<file path="config.mk">
export PLATFORM = asap7
export DESIGN_NAME = axi_lite_master
export DESIGN_NICKNAME = d
export VERILOG_FILES = /design/src/rtl/axi_lite_pkg.sv /design/src/rtl/axi_lite_watchdog.sv /design/src/rtl/axi_lite_master.sv
export SDC_FILE = /design/constraint.sdc
export NUM_CORES = 1
export LEC_CHECK = 0
export BUFFER_PORTS_ARGS = -buffer_cell BUFx2_ASAP7_75t_R
export CORE_MARGIN = 1
export CORE_UTILIZATION = 52
export CORNER = BC
export DETAILED_ROUTE_END_ITERATION = 8
export PLACE_DENSITY = 0.88
export SLEW_MARGIN = 20
export SYNTH_ARGS = -nofsm -noshare
export SYNTH_HDL_FRONTEND = slang
export SYNTH_SLANG_ARGS = --single-unit
</file>
<file path="constraint.sdc">
# times in ps, capacitances in fF
create_clock -name clk -period 280 [get_ports clk]
set_input_delay 42 -clock clk [delete_from_list [all_inputs] [get_ports clk]]
set_output_delay 42 -clock clk [all_outputs]
set_load 1 [all_outputs]
</file>
<file path="src/rtl/axi_lite_pkg.sv">
// Shared AXI4-Lite definitions: response codes, master state encoding and
// the register map used by axi_lite_master and its peer axi_lite_control.
package axi_lite_pkg;

  localparam logic [1:0] OKAY   = 2'b00;
  localparam logic [1:0] EXOKAY = 2'b01;
  localparam logic [1:0] SLVERR = 2'b10;
  localparam logic [1:0] DECERR = 2'b11;

  localparam logic [2:0] ST_IDLE    = 3'd0;
  localparam logic [2:0] ST_WR_REQ  = 3'd1;
  localparam logic [2:0] ST_WR_RESP = 3'd2;
  localparam logic [2:0] ST_RD_REQ  = 3'd3;
  localparam logic [2:0] ST_RD_RESP = 3'd4;
  localparam logic [2:0] ST_RSP     = 3'd5;

  typedef enum logic [2:0] {
    IDLE    = ST_IDLE,
    WR_REQ  = ST_WR_REQ,
    WR_RESP = ST_WR_RESP,
    RD_REQ  = ST_RD_REQ,
    RD_RESP = ST_RD_RESP,
    RSP     = ST_RSP
  } state_t;

  localparam logic [7:0] ADDR_CTRL       = 8'h00;
  localparam logic [7:0] ADDR_STATUS     = 8'h04;
  localparam logic [7:0] ADDR_CONFIG     = 8'h08;
  localparam logic [7:0] ADDR_IRQ_EN     = 8'h0C;
  localparam logic [7:0] ADDR_VERSION    = 8'h10;
  localparam logic [7:0] ADDR_CORE_CFG   = 8'h14;
  localparam logic [7:0] ADDR_PPU_CFG    = 8'h18;
  localparam logic [7:0] ADDR_PPU_GAIN   = 8'h1C;
  localparam logic [7:0] ADDR_PPU_OFFSET = 8'h20;
  localparam logic [7:0] ADDR_OUTPUT_EN  = 8'h24;

  // True while an AXI transaction is in flight and the slave owes us a handshake.
  function automatic logic waiting_on_slave(state_t s);
    return (s == WR_REQ) || (s == WR_RESP) || (s == RD_REQ) || (s == RD_RESP);
  endfunction

endpackage

</file>
<file path="src/rtl/axi_lite_watchdog.sv">
// Saturating cycle counter with synchronous clear and a sticky expiry flag.
// C_TIMEOUT = 0 disables expiry entirely.
module axi_lite_watchdog #(
  parameter int C_TIMEOUT = 1024
) (
  input  logic clk,
  input  logic rst_n,
  input  logic clear,
  input  logic enable,
  output logic expired
);

  localparam int CW = (C_TIMEOUT > 1) ? $clog2(C_TIMEOUT + 1) : 1;
  localparam logic [CW-1:0] LIMIT = CW'(C_TIMEOUT);

  logic [CW-1:0] cnt_q;

  // Count enabled cycles up to LIMIT and hold there; flag once LIMIT is reached.
  always_ff @(posedge clk or negedge rst_n) begin
    if (!rst_n) begin
      cnt_q   <= '0;
      expired <= 1'b0;
    end else if (clear) begin
      cnt_q   <= '0;
      expired <= 1'b0;
    end else if (enable && (C_TIMEOUT != 0) && (cnt_q != LIMIT)) begin
      cnt_q <= cnt_q + 1'b1;
      if (cnt_q + 1'b1 == LIMIT) expired <= 1'b1;
    end
  end

endmodule

</file>
<file path="src/rtl/axi_lite_master.sv">
// Single-outstanding AXI4-Lite initiator: one register command in, one AXI
// write (AW+W, B) or read (AR, R) out, one response back. A watchdog marks
// responses from slow or hung slaves; transactions are never aborted since
// AXI does not allow a valid to be withdrawn.
//
// state   | meaning
// IDLE    | ready for a command
// WR_REQ  | AW and W presented, each retired on its own handshake
// WR_RESP | bready high, waiting for B
// RD_REQ  | AR presented
// RD_RESP | rready high, waiting for R
// RSP     | response held on rsp_* until rsp_ready
module axi_lite_master
  import axi_lite_pkg::*;
#(
  parameter int C_M_AXI_ADDR_WIDTH = 6,
  parameter int C_M_AXI_DATA_WIDTH = 32,
  parameter int C_TIMEOUT          = 1024
) (
  input  logic                            clk,
  input  logic                            rst_n,
  input  logic                            cmd_valid,
  output logic                            cmd_ready,
  input  logic                            cmd_write,
  input  logic [C_M_AXI_ADDR_WIDTH-1:0]   cmd_addr,
  input  logic [C_M_AXI_DATA_WIDTH-1:0]   cmd_wdata,
  input  logic [C_M_AXI_DATA_WIDTH/8-1:0] cmd_wstrb,
  output logic                            rsp_valid,
  input  logic                            rsp_ready,
  output logic [C_M_AXI_DATA_WIDTH-1:0]   rsp_rdata,
  output logic [1:0]                      rsp_resp,
  output logic                            rsp_timeout,
  output logic                            o_busy,
  output logic [C_M_AXI_ADDR_WIDTH-1:0]   m_axi_awaddr,
  output logic                            m_axi_awvalid,
  input  logic                            m_axi_awready,
  output logic [C_M_AXI_DATA_WIDTH-1:0]   m_axi_wdata,
  output logic [C_M_AXI_DATA_WIDTH/8-1:0] m_axi_wstrb,
  output logic                            m_axi_wvalid,
  input  logic                            m_axi_wready,
  input  logic [1:0]                      m_axi_bresp,
  input  logic                            m_axi_bvalid,
  output logic                            m_axi_bready,
  output logic [C_M_AXI_ADDR_WIDTH-1:0]   m_axi_araddr,
  output logic                            m_axi_arvalid,
  input  logic                            m_axi_arready,
  input  logic [C_M_AXI_DATA_WIDTH-1:0]   m_axi_rdata,
  input  logic [1:0]                      m_axi_rresp,
  input  logic                            m_axi_rvalid,
  output logic                            m_axi_rready
);

  localparam int AW = C_M_AXI_ADDR_WIDTH;
  localparam int DW = C_M_AXI_DATA_WIDTH;
  localparam int SW = C_M_AXI_DATA_WIDTH / 8;

  state_t          state_q, state_d;
  logic [AW-1:0]   awaddr_d, araddr_d;
  logic [DW-1:0]   wdata_d, rsp_rdata_d;
  logic [SW-1:0]   wstrb_d;
  logic            awvalid_d, wvalid_d, bready_d, arvalid_d, rready_d;
  logic            rsp_valid_d;
  logic [1:0]      rsp_resp_d;
  logic            wd_clear, wd_expired;

  assign cmd_ready   = (state_q == IDLE);
  assign o_busy      = (state_q != IDLE);
  // The sticky flag is frozen while in RSP, so it is stable alongside rsp_*.
  assign rsp_timeout = (state_q == RSP) && wd_expired;

  axi_lite_watchdog #(
    .C_TIMEOUT (C_TIMEOUT)
  ) u_watchdog (
    .clk     (clk),
    .rst_n   (rst_n),
    .clear   (wd_clear),
    .enable  (waiting_on_slave(state_q)),
    .expired (wd_expired)
  );

  // Next-state and next-output decode; every AXI and rsp output is registered.
  always_comb begin
    state_d     = state_q;
    awaddr_d    = m_axi_awaddr;
    araddr_d    = m_axi_araddr;
    wdata_d     = m_axi_wdata;
    wstrb_d     = m_axi_wstrb;
    awvalid_d   = m_axi_awvalid;
    wvalid_d    = m_axi_wvalid;
    bready_d    = m_axi_bready;
    arvalid_d   = m_axi_arvalid;
    rready_d    = m_axi_rready;
    rsp_valid_d = rsp_valid;
    rsp_rdata_d = rsp_rdata;
    rsp_resp_d  = rsp_resp;
    wd_clear    = 1'b0;

    case (state_q)
      IDLE: begin
        if (cmd_valid) begin
          wd_clear = 1'b1;
          if (cmd_write) begin
            awaddr_d  = cmd_addr;
            wdata_d   = cmd_wdata;
            wstrb_d   = cmd_wstrb;
            awvalid_d = 1'b1;
            wvalid_d  = 1'b1;
            state_d   = WR_REQ;
          end else begin
            araddr_d  = cmd_addr;
            arvalid_d = 1'b1;
            state_d   = RD_REQ;
          end
        end
      end
      WR_REQ: begin
        // A low valid here means that channel already handshook.
        if (m_axi_awvalid && m_axi_awready) awvalid_d = 1'b0;
        if (m_axi_wvalid && m_axi_wready)   wvalid_d  = 1'b0;
        if ((!m_axi_awvalid || m_axi_awready) && (!m_axi_wvalid || m_axi_wready)) begin
          bready_d = 1'b1;
          state_d  = WR_RESP;
        end
      end
      WR_RESP: begin
        if (m_axi_bvalid) begin
          rsp_resp_d  = m_axi_bresp;
          rsp_rdata_d = '0;
          bready_d    = 1'b0;
          rsp_valid_d = 1'b1;
          state_d     = RSP;
        end
      end
      RD_REQ: begin
        if (m_axi_arready) begin
          arvalid_d = 1'b0;
          rready_d  = 1'b1;
          state_d   = RD_RESP;
        end
      end
      RD_RESP: begin
        if (m_axi_rvalid) begin
          rsp_rdata_d = m_axi_rdata;
          rsp_resp_d  = m_axi_rresp;
          rready_d    = 1'b0;
          rsp_valid_d = 1'b1;
          state_d     = RSP;
        end
      end
      RSP: begin
        if (rsp_ready) begin
          rsp_valid_d = 1'b0;
          state_d     = IDLE;
        end
      end
      default: state_d = IDLE;
    endcase
  end

  // State and output registers; reset drops every valid/ready at once.
  always_ff @(posedge clk or negedge rst_n) begin
    if (!rst_n) begin
      state_q       <= IDLE;
      m_axi_awaddr  <= '0;
      m_axi_araddr  <= '0;
      m_axi_wdata   <= '0;
      m_axi_wstrb   <= '0;
      m_axi_awvalid <= 1'b0;
      m_axi_wvalid  <= 1'b0;
      m_axi_bready  <= 1'b0;
      m_axi_arvalid <= 1'b0;
      m_axi_rready  <= 1'b0;
      rsp_valid     <= 1'b0;
      rsp_rdata     <= '0;
      rsp_resp      <= OKAY;
    end else begin
      state_q       <= state_d;
      m_axi_awaddr  <= awaddr_d;
      m_axi_araddr  <= araddr_d;
      m_axi_wdata   <= wdata_d;
      m_axi_wstrb   <= wstrb_d;
      m_axi_awvalid <= awvalid_d;
      m_axi_wvalid  <= wvalid_d;
      m_axi_bready  <= bready_d;
      m_axi_arvalid <= arvalid_d;
      m_axi_rready  <= rready_d;
      rsp_valid     <= rsp_valid_d;
      rsp_rdata     <= rsp_rdata_d;
      rsp_resp      <= rsp_resp_d;
    end
  end

endmodule

</file>
Yosys cells after proc, flatten, opt, wreduce, memory -nomap -nowiden
Cells that the tools add are included.

word-level totals
  bits in registers = 103
  output and inout bits = 91
  word-level logic and storage cells = 108

cells by class
  add/subtract/negate cells = 1
  equality and inequality tests = 17
  mux-type cells = 41
  bitwise operators = 1
  reduce and logical (&&, ||, !) cells = 33

operator list
  kind                     count
  $mux W32                 2
  $pmux W32 S2             1
  $mux W11                 2
  $mux W1                  19
  $mux W3                  6
  $pmux W3 S6              1
  $reduce_and A4 Y1        4
  $reduce_and A3 Y1        5
  $reduce_bool A2 Y1       7
  $ne A2 B2 Y1 const B     6
  $add A11 B1 Y11 const B  1
  $eq A11 B11 Y1 const B   1
  $ne A11 B11 Y1 const B   1
  $pmux W1 S2              5
  $ne A2 B1 Y1 const B     4
  $eq A3 B2 Y1 const B     2
  $eq A3 B3 Y1 const B     2
  $mux W2                  3
  $reduce_and A6 Y1        1
  $reduce_bool A3 Y1       2
  $logic_and A1 B1 Y1      5
  $logic_or A1 B1 Y1       5
  $pmux W2 S2              1
  $eq A3 B1 Y1 const B     1
  other kinds (5)          6

Longest topological paths before layout
  depth in word-level cells = 7
  gate-level depth with buffers = 7
  mapped depth without buffers = 5

Cells and area by module
Synthesis repeated with hierarchy kept, for this count alone.

unflattened totals
  cells, all modules = 485
  area total of the unflattened synthesis = 71.034 sq um

modules (own cells, without submodules)
  module             times used  cells each  area each (sq um)
  axi_lite_master    1           428         61.878
  axi_lite_watchdog  1           57          9.156

Least setup slack after synthesis
No wires, ideal clock.

  path type = reg-to-reg
  start = register u_watchdog.cnt_q[1]
  end = register u_watchdog.cnt_q[10]
  arrival = 186.2 ps
  slack = 78.4 ps
  stages on the path, launching flop included = 6
  buffers on the path = 0
  period minus slack after synthesis = 201.6 ps
  cell sequence = DFFASRHQNx1 > OR4x1 > OR5x2 > OR3x1 > XNOR2x1 > OAI22x1

between the ends
  word-level cells in the longest chain between the ends = 3

ends and longest elaborated chain
  element                                                   RTL line                                          text
  start: declaration                                        axi_lite_watchdog.sv:16                           logic [CW-1:0] cnt_q;
  start signal: assignment                                  axi_lite_watchdog.sv:27                           cnt_q <= cnt_q + 1'b1;
  $add A11 B1 Y11 / $ne A11 B11 Y1 (equally long branches)  axi_lite_watchdog.sv:27, axi_lite_watchdog.sv:26
  $mux W11 / $logic_and A1 B1 Y1 (equally long branches)    axi_lite_watchdog.sv:26                           end else if (enable && (C_TIMEOUT != 0) && (cnt_q != LIMIT)) begin
  $mux W11 / $reduce_bool A2 Y1 (equally long branches)     -

Parallel ways exist; a longest one is shown, timed or not. The select of a mux whose other input is x is not followed.
A chain may end at the register's enable or synchronous reset.

Worst setup path after layout
  start = register state_q[1]
  end = register rsp_rdata[31]

between the ends
  word-level cells in the longest chain between the ends = 3

ends and longest elaborated chain
  element                                                              RTL line                text
  start: declaration                                                   axi_lite_master.sv:57   state_t state_q, state_d;
  start signal: assignment                                             axi_lite_master.sv:177  state_q <= state_d;
  $eq A3 B3 Y1 / $eq A3 B2 Y1 (equally long branches)                  axi_lite_master.sv:98   case (state_q)
  $ne A2 B2 Y1 (no line) / $reduce_bool A2 Y1 (equally long branches)  -
  $reduce_and A3 Y1 (no line)                                          -
  end signal: assignment                                               axi_lite_master.sv:188  rsp_rdata <= rsp_rdata_d;
  end: declaration                                                     axi_lite_master.sv:30   output logic [C_M_AXI_DATA_WIDTH-1:0] rsp_rdata,

Parallel ways exist; a longest one is shown, timed or not.

==> impl_metrics.env <==
export IMPL_status="completed"
export IMPL_cp_arrival_ps=280
export IMPL_leakage_nw=41.1
export IMPL_die_w_um=13.6
export IMPL_cap_violations=0
export IMPL_hpwlAfterDp_um=1170
export IMPL_vias_per_cell=6.27
export IMPL_syn_avg_cell_area_um2=0.143
export IMPL_final_setup_skew_ps=3.14
export IMPL_crit_top_cell="AND3x1"
export IMPL_grt_pass1_wl_um=2370
export IMPL_clk_latency_ps=48
export IMPL_avgRoutedWirePerCell_um=1.78
export IMPL_synthTopCellsByArea="DFFASRHQNx1 56%, AO21x1 12%, NOR2x1 6.6%"
export IMPL_crit_fanout=35
export IMPL_crit_buf_inv=1
export IMPL_grt_pass1_vias=5019
export IMPL_numCtsBuffers=9
export IMPL_vias=5343
export IMPL_p_per_area_mw_per_mm2=28500
export IMPL_synth_most_common_cell="DFFASRHQNx1"
export IMPL_grt_max_degree=59
export IMPL_timing_critical_path_max_delay_family="flip-flops"
export IMPL_fin_crit_sh_pct=87.1
export IMPL_period_needed_ps=244
export IMPL_cts_hold_buf=0
export IMPL_synth_cell_type_count=31
export IMPL_cts_resized_gates=0
export IMPL_ir_drop_uv=8680
export IMPL_ys_flop_type="DFFASRHQNx1"
export IMPL_start_util_pct=53.5
export IMPL_core_um2=130
export IMPL_drt_iter0_markers=108
export IMPL_path_class="flop to flop"
export IMPL_grt_usage_pct=10.0
export IMPL_ys_async_sr_fraction_pct=100
export IMPL_port_buffers=178
export IMPL_cp_required_ps=317
export IMPL_clk_pin_slew_ps=23
export IMPL_slowest_delay_ps=73
export IMPL_setup_violations_final=0
export IMPL_synth_top_area_share_pct=56.0
export IMPL_htree_levels=3
export IMPL_yosys_top_cells_count="103 x DFFASRHQNx1, 100 x INVx1, 95 x AO21x1, 53 x NOR2x1, 43 x AND3x1"
export IMPL_crit_path_end_kind="flop"
export IMPL_hold_ws_ps=2.68
export IMPL_cts_sinks=103
export IMPL_globalplace_congestion=0.572
export IMPL_root_buffer="BUFx4"
export IMPL_yosysTopAreaCell="DFFASRHQNx1"
export IMPL_ys_ff_latch=103
export IMPL_cts_tree="done"
export IMPL_ant_nets=0
export IMPL_grt_ovfl_total=0
export IMPL_netlist_area_um2=69.7
export IMPL_dieArea_um2=184
export IMPL_yosysSeqAreaShare_pct=56.0
export IMPL_start_kind="flop"
export IMPL_clock_path_buffers=2
export IMPL_fmax_ghz=4.10
export IMPL_hold_violations=0
export IMPL_placementRows=42
export IMPL_cp_slowest_cell="DFFASRHQNx1"
export IMPL_die_h_um=13.6
export IMPL_wirelength_um=1520
export IMPL_drive_above_1_share_pct=29.8
export IMPL_path_cells="INVx1 > AND3x1 > OA21x2 > AND3x1 > AO21x1"
export IMPL_tightest_slew_ps=122
export IMPL_io_pins=179
export IMPL_rsz0062_at_grt="false"
export IMPL_antenna_cells=0
export IMPL_drc=0
export IMPL_hold_class="primary input to flop"
export IMPL_nNetsFinal=851
export IMPL_drtPass1Iterations=4
export IMPL_slew_headroom_pct=61.8
export IMPL_synth_cells=488
export IMPL_yosysWarnings=1
export IMPL_syn_to_final_growth_pct=29.6
export IMPL_slew_violations=0
export IMPL_finalSetupTns_ps=0
export IMPL_cts_setup_buffers=0
## layer usage
metal | global-route usage (%) | wire [um]
M7 | 0 | 0
M6 | 0 | 0
M5 | 5.01 | 111
M4 | 2.88 | 210
M3 | 19.4 | 711
M2 | 22.4 | 485
## layout by cell type, fill, tap and decap left out, types with 3 or more instances in the layout
cell and count:
OR4x1 6, AO21x1 95, OAI21x1 4, AND3x1 42
DFFASRHQNx1 103, NOR2x1 53, BUFx8 3, NAND2x1 11
BUFx2 179, BUFx3 4, BUFx6f 5, BUFx4 9
OR3x1 8, OR2x2 5, OA21x2 6, TIEHIx1 103
AND2x2 4, INVx1 100, AOI21x1 4
## power breakdown
part	switching, W	internal [W]
clock	0.000185	0.000138
sequential	0.000176	0.000857
combinational	0.000602	0.000617
total	0.000963	0.00161
## metrics by stage
step / area, um^2 / setup WS (ps) / utilization (%) / total power [W] / std cells
detailed placement: 88.6 / 43.8 / 67.9 / 0.00226 / 836
global route: 90.4 / 29.8 / 69.3 / 0.00267 / 852
finish: 90.4 / 36.2 / 69.3 / 0.00258 / 852
CTS: 90.4 / 39.7 / 69.3 / 0.00258 / 852
floorplan: 74.2 / 78.4 / - / 0.00190 / 590
global placement: 88.6 / 48.4 / 67.9 / 0.00224 / 836
## kinds of logic after synthesis
group | Yosys count | synth area share (%)
xor gates and xnor gates | 4 | 0.962
and+or+nand+nor | 138 | 17.8
DFF | 103 | 56.0
AOI/OAI and AO/OA | 117 | 15.9
buffers and inverters | 125 | 9.32
other | 1 | 0.0627
## cell type report
class                   instances  area (um^2)
clock buffers                  13         1.52
tie cells                     103         4.51
clock inverters                 3        0.292
well taps                      84         2.45
fillers                       632         40.0
repair buffers                187         14.1
inverters                     100         4.37
multi-input cells             259         24.2
flip-flops and latches        103         39.0
## worst reg2reg max path, stage by stage (launching register included)
cell and delay, ps:
DFFASRHQNx1 73, INVx1 29, AND3x1 30, OA21x2 53, AND3x1 34, AO21x1 12
## registers in the layout, indices dropped and copies added, names as in the netlist
register / cells
m_axi_araddr: 6
m_axi_arvalid: 1
m_axi_awaddr: 6
m_axi_awvalid: 1
m_axi_bready: 1
m_axi_rready: 1
m_axi_wdata: 32
m_axi_wstrb: 4
m_axi_wvalid: 1
rsp_rdata: 32
rsp_resp: 2
rsp_valid: 1
state_q: 3
u_watchdog.cnt_q: 11
u_watchdog.expired: 1
## path summary, 6_finish.rpt
| path | startpoint | depth (start not counted) | to | slack (ps) |
|---|---|---|---|---|
| hold / removal | cmd_wdata[31] | 2 | m_axi_wdata[31]$_DFFE_PN0P_ | 3 |
| setup / recovery | state_q[1]$_DFFE_PN0P_ | 5 | rsp_rdata[31]$_DFFE_PN0P_ | 36 |
| setup reg to reg | state_q[1]$_DFFE_PN0P_ | 5 | rsp_rdata[31]$_DFFE_PN0P_ | 36 |
| max in group asynchronous | rst_n | 2 | m_axi_araddr[0]$_DFFE_PN0P_ | 192 |
| hold reg to reg | u_watchdog.expired$_DFFE_PN0P_ | 1 | u_watchdog.expired$_DFFE_PN0P_ | 43 |
| min in group asynchronous | rst_n | 1 | rsp_rdata[22]$_DFFE_PN0P_ | 7 |
Power figures use the tool's default switching activity.
